--- config.mk ---
export PLATFORM = asap7
export DESIGN_NAME = mips_muldiv_unit_flat
export DESIGN_NICKNAME = d
export VERILOG_FILES = /design/src/rtl/mips_muldiv_unit_if.sv /design/src/rtl/mips_muldiv_unit.sv /design/src/flat_wrapper.sv
export SDC_FILE = /design/constraint.sdc
export NUM_CORES = 1
export LEC_CHECK = 0
export ABC_AREA = 1
export BUFFER_PORTS_ARGS = -buffer_cell BUFx2_ASAP7_75t_R
export CAP_MARGIN = 20
export CORE_ASPECT_RATIO = 0.75
export CORE_UTILIZATION = 35
export CORNER = TC
export DETAILED_ROUTE_END_ITERATION = 12
export GPL_TIMING_DRIVEN = 0
export PLACE_DENSITY_LB_ADDON = 0.15
export SLEW_MARGIN = 10
export SYNTH_ARGS = -nofsm -noshare
export SYNTH_HDL_FRONTEND = slang
export SYNTH_SLANG_ARGS = --single-unit
--- constraint.sdc ---
# times in ps, capacitances in fF
create_clock -name clk -period 515 [get_ports clk]
set_input_delay 25.75 -clock clk [delete_from_list [all_inputs] [get_ports clk]]
set_output_delay 25.75 -clock clk [all_outputs]
set_load 0.5 [all_outputs]
--- src/rtl/mips_muldiv_unit_if.sv ---
// Request/result bundle between the execute stage and the multiply/divide unit.
// The master drives requests; the slave (the unit) returns status and HI/LO.
interface mips_muldiv_unit_if #(
  parameter int WIDTH = 32
);
  logic             i_start;
  logic [2:0]       i_op;
  logic [WIDTH-1:0] i_a;
  logic [WIDTH-1:0] i_b;
  logic             i_flush;
  logic             o_busy;
  logic             o_done;
  logic             o_div_by_zero;
  logic [WIDTH-1:0] o_hi;
  logic [WIDTH-1:0] o_lo;

  modport master (
    output i_start, i_op, i_a, i_b, i_flush,
    input  o_busy, o_done, o_div_by_zero, o_hi, o_lo
  );

  modport slave (
    input  i_start, i_op, i_a, i_b, i_flush,
    output o_busy, o_done, o_div_by_zero, o_hi, o_lo
  );
endinterface

--- src/rtl/mips_muldiv_unit.sv ---
// Iterative MIPS multiply/divide unit owning the architectural HI/LO registers.
// One shift-add (multiply) or restoring-subtract (divide) step per cycle on operand magnitudes.
module mips_muldiv_unit #(
  parameter int WIDTH = 32
) (
  input  logic                    clk,
  input  logic                    rst_n,
  mips_muldiv_unit_if.slave       bus
);

  localparam int CNT_W = $clog2(WIDTH + 1);

  typedef enum logic [1:0] {
    IDLE,
    CALC,
    FIX
  } state_t;

  state_t               r_state;
  state_t               w_next;
  logic [CNT_W-1:0]     r_cnt;
  logic [2*WIDTH-1:0]   r_acc;
  logic [WIDTH-1:0]     r_opnd;
  logic                 r_isDiv;
  logic                 r_negRes;
  logic                 r_negRem;
  logic                 r_bZero;
  logic [WIDTH-1:0]     r_hi;
  logic [WIDTH-1:0]     r_lo;
  logic                 r_done;
  logic                 r_dbz;

  logic                 w_accept;
  logic                 w_step;
  logic                 w_finish;
  logic                 w_mthi;
  logic                 w_mtlo;

  logic                 w_signed;
  logic                 w_opDiv;
  logic                 w_aNeg;
  logic                 w_bNeg;
  logic [WIDTH-1:0]     w_absA;
  logic [WIDTH-1:0]     w_absB;
  logic [WIDTH:0]       w_addSum;
  logic [WIDTH:0]       w_remShift;
  logic [WIDTH:0]       w_diff;
  logic [2*WIDTH-1:0]   w_prodFix;
  logic [WIDTH-1:0]     w_quoFix;
  logic [WIDTH-1:0]     w_remFix;

  always_ff @(posedge clk or negedge rst_n) begin
    if (!rst_n) begin
      r_state <= IDLE;
    end else begin
      r_state <= w_next;
    end
  end

  always_comb begin
    w_next   = r_state;
    w_accept = 1'b0;
    w_step   = 1'b0;
    w_finish = 1'b0;
    w_mthi   = 1'b0;
    w_mtlo   = 1'b0;
    unique case (r_state)
      IDLE: begin
        if (bus.i_start) begin
          case (bus.i_op)
            3'b000, 3'b001, 3'b010, 3'b011: begin
              w_accept = 1'b1;
              w_next   = CALC;
            end
            3'b100:  w_mthi = 1'b1;
            3'b101:  w_mtlo = 1'b1;
            default: ;
          endcase
        end
      end
      CALC: begin
        if (bus.i_flush) begin
          w_next = IDLE;
        end else begin
          w_step = 1'b1;
          if (r_cnt == CNT_W'(1)) begin
            w_next = FIX;
          end
        end
      end
      FIX: begin
        // Flush wins over completion so an aborted op never touches HI/LO.
        w_next = IDLE;
        if (!bus.i_flush) begin
          w_finish = 1'b1;
        end
      end
      default: w_next = IDLE;
    endcase
  end

  always_comb begin
    w_signed   = ~bus.i_op[0];
    w_opDiv    = bus.i_op[1];
    w_aNeg     = w_signed & bus.i_a[WIDTH-1];
    w_bNeg     = w_signed & bus.i_b[WIDTH-1];
    w_absA     = w_aNeg ? -bus.i_a : bus.i_a;
    w_absB     = w_bNeg ? -bus.i_b : bus.i_b;
    w_addSum   = {1'b0, r_acc[2*WIDTH-1:WIDTH]} + (r_acc[0] ? {1'b0, r_opnd} : '0);
    w_remShift = {r_acc[2*WIDTH-1:WIDTH], r_acc[WIDTH-1]};
    w_diff     = w_remShift - {1'b0, r_opnd};
    w_prodFix  = r_negRes ? -r_acc : r_acc;
    w_quoFix   = r_negRes ? -r_acc[WIDTH-1:0] : r_acc[WIDTH-1:0];
    w_remFix   = r_negRem ? -r_acc[2*WIDTH-1:WIDTH] : r_acc[2*WIDTH-1:WIDTH];
  end

  // Multiply keeps the multiplier in the low half; divide keeps dividend/quotient there.
  always_ff @(posedge clk or negedge rst_n) begin
    if (!rst_n) begin
      r_cnt    <= '0;
      r_acc    <= '0;
      r_opnd   <= '0;
      r_isDiv  <= 1'b0;
      r_negRes <= 1'b0;
      r_negRem <= 1'b0;
      r_bZero  <= 1'b0;
      r_hi     <= '0;
      r_lo     <= '0;
      r_done   <= 1'b0;
      r_dbz    <= 1'b0;
    end else begin
      r_done <= 1'b0;
      if (w_accept) begin
        r_cnt    <= CNT_W'(WIDTH);
        r_isDiv  <= w_opDiv;
        r_negRes <= w_aNeg ^ w_bNeg;
        r_negRem <= w_aNeg;
        r_bZero  <= (bus.i_b == '0);
        r_dbz    <= 1'b0;
        r_opnd   <= w_opDiv ? w_absB : w_absA;
        r_acc    <= {{WIDTH{1'b0}}, (w_opDiv ? w_absA : w_absB)};
      end else if (w_mthi) begin
        r_hi <= bus.i_a;
      end else if (w_mtlo) begin
        r_lo <= bus.i_a;
      end

      if (w_step) begin
        r_cnt <= r_cnt - CNT_W'(1);
        if (!r_isDiv) begin
          r_acc <= {w_addSum, r_acc[WIDTH-1:1]};
        end else if (w_diff[WIDTH]) begin
          r_acc <= {w_remShift[WIDTH-1:0], r_acc[WIDTH-2:0], 1'b0};
        end else begin
          r_acc <= {w_diff[WIDTH-1:0], r_acc[WIDTH-2:0], 1'b1};
        end
      end

      // With a zero divisor the remainder path already reproduces the dividend.
      if (w_finish) begin
        r_done <= 1'b1;
        if (r_isDiv) begin
          r_hi  <= w_remFix;
          r_lo  <= r_bZero ? '1 : w_quoFix;
          r_dbz <= r_bZero;
        end else begin
          {r_hi, r_lo} <= w_prodFix;
        end
      end
    end
  end

  assign bus.o_busy        = (r_state != IDLE);
  assign bus.o_done        = r_done;
  assign bus.o_div_by_zero = r_dbz;
  assign bus.o_hi          = r_hi;
  assign bus.o_lo          = r_lo;

endmodule

--- src/flat_wrapper.sv ---
// flat-port wrapper written by rule: the top's interface ports become plain ports
module mips_muldiv_unit_flat 
#(
  parameter int WIDTH = 32
)
  (clk, rst_n, bus_i_start, bus_i_op, bus_i_a, bus_i_b, bus_i_flush, bus_o_busy, bus_o_done, bus_o_div_by_zero, bus_o_hi, bus_o_lo);
  mips_muldiv_unit_if #(.WIDTH(WIDTH)) bus_i ();
  input  logic clk;
  input  logic rst_n;
  input wire logic [$bits(bus_i.i_start)-1:0] bus_i_start;
  input wire logic [$bits(bus_i.i_op)-1:0] bus_i_op;
  input wire logic [$bits(bus_i.i_a)-1:0] bus_i_a;
  input wire logic [$bits(bus_i.i_b)-1:0] bus_i_b;
  input wire logic [$bits(bus_i.i_flush)-1:0] bus_i_flush;
  output wire logic [$bits(bus_i.o_busy)-1:0] bus_o_busy;
  output wire logic [$bits(bus_i.o_done)-1:0] bus_o_done;
  output wire logic [$bits(bus_i.o_div_by_zero)-1:0] bus_o_div_by_zero;
  output wire logic [$bits(bus_i.o_hi)-1:0] bus_o_hi;
  output wire logic [$bits(bus_i.o_lo)-1:0] bus_o_lo;
  assign bus_i.i_start = bus_i_start;
  assign bus_i.i_op = bus_i_op;
  assign bus_i.i_a = bus_i_a;
  assign bus_i.i_b = bus_i_b;
  assign bus_i.i_flush = bus_i_flush;
  assign bus_o_busy = bus_i.o_busy;
  assign bus_o_done = bus_i.o_done;
  assign bus_o_div_by_zero = bus_i.o_div_by_zero;
  assign bus_o_hi = bus_i.o_hi;
  assign bus_o_lo = bus_i.o_lo;
  mips_muldiv_unit #(.WIDTH(WIDTH)) u_core (.clk(clk), .rst_n(rst_n), .bus(bus_i));
endmodule
Yosys cells after proc, flatten, opt, wreduce, memory -nomap -nowiden
Cells that the tools add are included.

storage, ports and cells
  register bits = 174
  output and inout port bits = 67
  word-level logic and storage cells = 93

operators by class
  $add $sub $neg = 8
  equal/unequal tests = 13
  muxes and demuxes = 45
  bitwise operators = 4
  reduce and logical (&&, ||, !) cells = 11

operator list
  cell                                                                 count
  32-bit two-way mux                                                   17
  64-bit two-way mux                                                   5
  32-bit negator                                                       4
  64-bit negator                                                       1
  32-bit by 33-bit adder with 33-bit output                            1
  33-bit by 32-bit subtractor with 33-bit output                       1
  32-bit zero test                                                     1
  1-bit two-way mux                                                    16
  6-bit two-way mux                                                    2
  2-bit two-way mux                                                    4
  2-bit nonzero test                                                   4
  3-bit by 2-bit == test with 1-bit output (second input constant)     2
  3-bit == test (second input constant)                                2
  6-bit by 1-bit == test with 1-bit output (second input constant)     1
  2-bit != test (second input constant)                                3
  3-bit AND reduction                                                  2
  6-bit by 1-bit subtractor with 6-bit output (second input constant)  1
  2-bit case mux with 2 select lines                                   1
  4-bit OR reduction                                                   1
  3-bit by 1-bit == test with 1-bit output (second input constant)     1
  3-bit zero test                                                      1
  3-bit by 2-bit != test with 1-bit output (second input constant)     1
  1-bit AND                                                            2
  2-bit by 1-bit == test with 1-bit output (second input constant)     1
  other kinds (6)                                                      6

Logic depth before layout (Yosys ltp)
Gate-level depths: netlist (run 1).

  depth after elaboration = 8
  depth in mapped cells = 16
  depth with buffers taken out = 15

Worst setup path after synthesis (run 1)
Ideal clock, no wire load.

  path kind = reg-to-reg
  from = register u_core.r_acc[31]
  to = register u_core.r_acc[36]
  setup time = 24.0 ps
  arrival time = 399.1 ps
  data required time = 491.0 ps
  setup slack = 91.9 ps
  stages on the path, launching flop included = 16
  buffers on the path = 1
  clock period less this slack = 423.1 ps
  path through = DFFASRHQNx1 > INVx1 > NOR2x1 > FAx1 > INVx1 > NOR2x1 > OAI21x1 > OAI21x1 > NAND2x1 > AOI21x1 > OAI21x1 > NAND2x2 > BUFx12f > AO21x1 > OAI21x1 > OAI21x1

between the ends
  longest elaborated chain between the ends = 4

ends and longest elaborated chain
  element                                         RTL line                 text
  start: declaration                              mips_muldiv_unit.sv:22   logic [2*WIDTH-1:0] r_acc;
  start signal: assignment                        mips_muldiv_unit.sv:141  r_acc <= {{WIDTH{1'b0}}, (w_opDiv ? w_absA : w_absB)};
  start signal: assignment                        mips_muldiv_unit.sv:151  r_acc <= {w_addSum, r_acc[WIDTH-1:1]};
  start signal: assignment                        mips_muldiv_unit.sv:153  r_acc <= {w_remShift[WIDTH-1:0], r_acc[WIDTH-2:0], 1'b0};
  33-bit by 32-bit subtractor with 33-bit output  mips_muldiv_unit.sv:111  w_diff = w_remShift - {1'b0, r_opnd};
  64-bit two-way mux                              mips_muldiv_unit.sv:152  end else if (w_diff[WIDTH]) begin
  64-bit two-way mux                              mips_muldiv_unit.sv:150  if (!r_isDiv) begin
  64-bit two-way mux                              mips_muldiv_unit.sv:148  if (w_step) begin

No other way between the ends.
A chain may end at the register's enable or synchronous reset.

Worst setup path in the final report (run 1)
  from = register u_core.r_acc[31]
  to = register u_core.r_acc[46]

The elaborated chain is that of the path after synthesis.

==> results of run 1 <==
-- cells by family after synthesis --
family,after synthesis,share of synthesized area
simple gates,1015,0.298
compound gates,864,0.306
buf+inv,563,0.0984
xor+xnor,177,0.0893
flops,174,0.206
fa+ha+maj,3,0.00168
other cells,1,0.000136
-- cell usage in the layout (no fill, tap or decap), drive strengths merged, types with 5 or more instances in the layout --
cell type	Yosys	layout
AOI211	10	10
OAI21	296	296
NAND3	35	35
NAND2	343	343
INV	427	436
NOR2	334	334
AO221	26	26
CKINVDC	0	5
AOI21	187	187
OA211	30	30
AND3	86	86
NOR3	11	11
BUF	136	368
TIEHI	1	174
DFFASRHQN	174	174
AO22	7	7
OA22	9	9
AND4	23	23
OR2	5	5
AO21	186	186
AOI22	52	52
XNOR2	37	37
AND2	127	127
OR4	8	8
XOR2	140	140
OA21	51	51
OR3	35	35
OAI22	5	5
-- report_power, final --
part           leakage [nW]  total, mW  internal (mW)  switching, mW
Combinational           230       3.54           1.36           2.18
Clock                  10.4      0.444          0.239          0.205
Sequential             29.5      0.717          0.561          0.157
Total                   269       4.70           2.16           2.54
-- routing by layer --
metal | global-route usage | wire (µm) | share of wire
M2 | 0.360 | 5080 | 0.43
M3 | 0.221 | 4750 | 0.40
M4 | 0.0731 | 1930 | 0.16
M5 | 0.0156 | 161 | 0.014
M6 | 0 | 0 | 0
M7 | 0 | 0 | 0
-- path summary, 6_finish.rpt --
kind / from / end / depth (start not counted)
worst max-delay path: u_core.r_acc[31] / u_core.r_acc[46] / 14
worst min-delay path: bus_i_b[16] / u_core.r_opnd[16] / 4
worst max register to register: u_core.r_acc[31] / u_core.r_acc[46] / 14
worst min register to register: u_core.bus.o_lo[16] / u_core.bus.o_lo[16] / 1
max in group asynchronous: rst_n / u_core.r_acc[55] / 6
min in group asynchronous: rst_n / u_core.bus.o_lo[3] / 5
-- registers in the layout, indices dropped and copies added (netlist names), 2 cells and up --
| name | cells |
|---|---|
| u_core.bus.o_hi | 32 |
| u_core.bus.o_lo | 32 |
| u_core.r_acc | 64 |
| u_core.r_cnt | 6 |
| u_core.r_opnd | 32 |
| u_core.r_state | 2 |
-- per-stage QoR --
stage	hold slack [ps]	power, mW	std cells	instance area [µm²]	setup WS [ps]
6_report	4.91	4.70	3457	360	16.7
5_1_grt	1.84	4.85	3457	360	0.571
4_1_cts	0.364	4.67	3456	360	9.74
3_5_place_dp	40.9	4.21	3350	346	7.68
3_3_place_gp	58.2	4.19	3348	345	10.8
2_1_floorplan	4.59	3.56	2970	328	91.9
-- timing repair --
action / 4_1_cts / 5_1_grt
hold endpoints to repair: 141 / 1
hold buffers: 74 / 1
endpoints found under the setup margin: 0 / 25
-- critical path, stage by stage (launching register included) --
cell         delay (ps)
DFFASRHQNx1          82
INVx2                37
NOR2x1               25
FAx1                 55
INVx1                31
NOR2x1               18
OAI21x1              16
OAI21x1              28
NAND2x1              15
AOI21x1              20
OAI21x1              19
NAND2x2              38
BUFx6f               34
AOI211x1             28
OAI21x1              18
-- layout make-up --
type / count / area [µm²] / share of cell area
well taps: 241 / 7.03 / 0.0195
inverters: 427 / 19.1 / 0.0530
repair buffers: 214 / 16.5 / 0.0459
flip-flops and latches: 174 / 66.0 / 0.183
plain buffers: 136 / 12.5 / 0.0347
multi-input cells: 2059 / 223 / 0.620
tie cells: 174 / 7.61 / 0.0212
clock inverters: 14 / 2.55 / 0.00709
clock buffers: 18 / 5.38 / 0.0150
==> impl_results.md, run 1 <==
- Outcome: complete, no violations
- Final period util: 0.968
- Ys flop type: DFFASRHQNx1
- Max-slew violations: 0
- PwrDens: 13100 mW/mm²
- Vias in the first global route: 23.5k
- Die Y: 28.2 µm
- Count leader, synth: INVx1
- Synth warn: 1
- Hold/Removal Path Class: in2reg
- Die area: 0.00104 mm²
- Max Cap Viol: 0
- Seq cells post-synth: 174
- Worst R2R Setup Slack: 17 ps
- Pre-Repair DR Iteration Count: 4
- Worst EP required: 577 ps
- Drc violations: 0
- Area delta synth->final: 12.2%
- Row count: 96
- Post-DP HPWL: 10200 µm
- Clk buf depth: 2
- FFs w/ async S/R, synth: 1.00
- Share of post-route cells with drive strength above 1: 0.259
- Setup TNS: 0 ps
- Post-synthesis area per instance: 0.115 µm²
- Clock sink count: 174
- Total CTS buffers: 17
- Core Box Area: 904 µm²
- Number of diodes: 0
- IO Count: 138
- Initial Util: 0.355
- Synthesized cell area: 321 µm²
- Headroom to the max-slew limit: 0.595
- Wirelength per Cell: 3.45 µm
- Total global routing overflow: 0
- RSZ-0062 raised after global routing: false
- Minimum clock period: 498 ps
- Worst setup SP type: flip-flop
- LEAKAGE: 269 nW
- Final setup viols: 0
- Clock latency at the later pin of the worst-skew pair: 89 ps
- Worst-path maximum fanout: 10
- Vias per cell: 8.04
- Routed WL: 11900 µm
- Synth top area cells: DFFASRHQNx1 (21%), OAI21x1 (11%), NAND2x1 (8.8%)
- Data arrival, critical path: 560 ps
- Most frequent cells after synthesis: INVx1 (404), NAND2x1 (321), NOR2x1 (314)
- I/O Buffers: 137
- First-pass GRT wire length: 16400 µm
- FMAX: 2010 MHz
- Filler cells: 4733
- Die W: 37.0 µm
- Post-synth cell types: 48
- Tot GR Track Use: 0.135
- Pin count of the biggest net entering global routing: 71
- Gp weighted congestion: 0.662
- Antenna viol nets, final: 0
- TritonCTS clock tree: done
- Worst setup EP type: flip-flop
- Yosys top cell area share: 0.206
- Clock-pin slew on the worst setup and hold paths: 15 ps
- Worst Tran Pin Value: 130 ps
- Final net count: 3276
- CP Class: reg2reg
- Gate Count Post-Synth: 2797
- DRT iter0 DRCs: 522
- Max IR drop VDD: 5650 µV
- Clock H-tree levels: 4
- Total number of vias: 27.8k
- Fin util: 0.398
- CTS root buf: BUFx8
- Clock Skews: 11.5 ps
- Hold Vio Cnt, Final: 0
- Largest area contributor in the netlist: DFFASRHQNx1
- Sequential fraction of the synthesis area: 0.206
- Setup bufs post-CTS: 0
(Power assumes the default switching activity.)
==> run 2, diff against run 1 <==
==> constraint.sdc (replaced) <==
# times in ps, capacitances in fF
create_clock -name clk -period 515 [get_ports clk]
set_input_delay 103 -clock clk [delete_from_list [all_inputs] [get_ports clk]]
set_output_delay 103 -clock clk [all_outputs]
set_load 0.5 [all_outputs]
==> run 2 against run 1 <==
Compared with the run above:
- combinational power barely moved
- sequential power barely moved
- sequential share of layout area rose by 0.29 points
- critical path type unchanged
- critical endpoint is now u_core.r_acc[38]
==> impl_results.md, run 2 (synthesis gave the netlist of run 1 again) <==
- Outcome: complete, no violations
- Clock sink count: 174
- Fin util: 0.392
- LEAKAGE: 264 nW
- Worst-path maximum fanout: 10
- Flop pwr share: 0.153
- TritonCTS clock tree: done
- Total chip power: 4.69 mW
- Antenna viol nets, final: 0
- FMAX: 2000 MHz
- Max FFs per register: 64
- Pin count of the biggest net entering global routing: 71
- Clock latency at the later pin of the worst-skew pair: 89 ps
- Core Box Area: 904 µm²
- Register Area: 66.0 µm²
- Final period util: 0.969
- Clock-pin slew on the worst setup and hold paths: 17 ps
- CP peak stage delay: 82 ps
- Total CTS buffers: 17
- Gate power share: 0.752
- Switching Fraction: 0.542
- Clk buf depth: 2
- Slowest CP cell: DFFASRHQNx1
- Top delay family on crit path: compound AO/OA/AOI/OAI gates
- Row count: 96
- Tot GR Track Use: 0.134
- P_sw: 2.54 mW
- Cts hold-fix bufs: 0
- IO Count: 138
- RSZ-0062 raised after global routing: false
- Filler cells: 4721
- Number of diodes: 0
- Max Cap Viol: 0
- Die Y: 28.2 µm
- Share of post-route cells with drive strength above 1: 0.242
- Die W: 37.0 µm
- Total number of vias: 27.6k
- Worst setup SP type: flip-flop
- Pre-Repair DR Iteration Count: 4
- Area delta synth->final: 10.4%
- Worst Tran Pin Value: 134 ps
- Clock Power Share: 0.095
- Final setup viols: 0
- Vias in the first global route: 23.1k
- First-pass GRT wire length: 16200 µm
- I/O Buffers: 137
- Setup bufs post-CTS: 0
- Post-CTS Resized: 0
- Critical path depth: 14
- Commonest non-fill, non-tap cell in the layout: INVx1
- CP Class: reg2reg
- Routed WL: 11900 µm
- Gp weighted congestion: 0.662
- Largest register by flop count: u_core.r_acc
- Data arrival, critical path: 560 ps
- Hold Vio Cnt, Final: 0
- Clock H-tree levels: 4
- Worst EP required: 575 ps
- Crit-path cells: INVx2 > NOR2x1 > FAx1 > INVx1 > NOR2x1 > OAI21x1 > OAI21x1 > NAND2x1 > AOI21x1 > OAI21x1 > NAND2x2 > BUFx6f > AOI211x1 > OAI21x1
- Die area: 0.00104 mm²
- Cells on worst reg2reg path: 14
- Headroom to the max-slew limit: 0.582
- Final net count: 3201
- Total global routing overflow: 0
- Worst setup EP type: flip-flop
- Drc violations: 0
- PwrDens: 13200 mW/mm²
- CTS root buf: BUFx8
- Bufs and invs on worst path: 3
- Max-slew violations: 0
- Setup TNS: 0 ps
- Clock Skews: 11.4 ps
- Most frequent cells in the layout: INVx1 (403), NAND2x1 (321), NOR2x1 (314), OAI21x1 (296), BUFx2 (222)
- Post-DP HPWL: 10200 µm
- Internal: 2.15 mW
- Wirelength per Cell: 3.51 µm
- Vias per cell: 8.17
- Max IR drop VDD: 5690 µV
- DRT iter0 DRCs: 570
- Hold/Removal Path Class: in2async
- CP dominant cell by count: OAI21x1
- Multi-input logic area: 223 µm²
- Minimum clock period: 499 ps
- Initial Util: 0.355
[run 2: changes by cell type in the layout (fill, tap and decap cells not counted), sizes merged]
cell | before | now
BUF | 368 | 293
[run 2: layer usage]
layer	track usage	wire length (µm)
M7	0	0
M6	0	7
M5	0.0154	156
M4	0.0722	1930
M3	0.220	4740
M2	0.358	5040
[run 2: path summary, 6_finish.rpt]
check / start / to / slack [ps]
setup / recovery: u_core.r_acc[31] / u_core.r_acc[38] / 16
hold / removal: rst_n / u_core.bus.o_hi[8] / 20
setup reg to reg: u_core.r_acc[31] / u_core.r_acc[38] / 16
hold reg to reg: u_core.bus.o_lo[16] / u_core.bus.o_lo[16] / 58
max in group asynchronous: rst_n / u_core.r_cnt[3] / 357
min in group clk: bus_i_op[1] / u_core.r_opnd[31] / 47
[run 2: metrics by stage]
step	setup slack (ps)	hold slack, ps	cell area (µm²)	cells
3_5_place_dp	7.68	58.6	346	3350
5_1_grt	0.719	15.7	354	3382
2_1_floorplan	91.9	56.1	328	2970
6_report	15.7	20.1	354	3382
4_1_cts	9.74	12.4	354	3382
3_3_place_gp	10.8	58.4	345	3348
[run 2: layout make-up]
cell class                      count  area share
Multi-Input combinational cell   2059       0.630
Tie cell                          174      0.0215
Sequential cell                   174       0.186
Tap cell                          241      0.0198
Clock buffer                       18      0.0152
Inverter                          427      0.0538
Timing Repair Buffer              139      0.0309
Buffer                            136      0.0353
Clock inverter                     14     0.00720
[run 2: power by group through the flow]
| stage | logic, mW | registers [mW] | clock network (mW) |
|---|---|---|---|
| 2_1_floorplan | 2.88 | 0.676 | 0 |
| 3_3_place_gp | 3.47 | 0.722 | 0 |
| 5_1_grt | 3.65 | 0.723 | 0.460 |
| 4_1_cts | 3.49 | 0.713 | 0.445 |
| 3_5_place_dp | 3.49 | 0.721 | 0 |
| 6_report | 3.52 | 0.717 | 0.444 |
[run 2: worst reg2reg max path: stages, from the launching register on]
cell and delay (ps):
DFFASRHQNx1 82, INVx2 39, NOR2x1 27, FAx1 55
INVx1 32, NOR2x1 18, OAI21x1 15, OAI21x1 28
NAND2x1 15, AOI21x1 20, OAI21x1 19, NAND2x2 38
BUFx6f 37, AOI211x1 33, OAI21x1 19
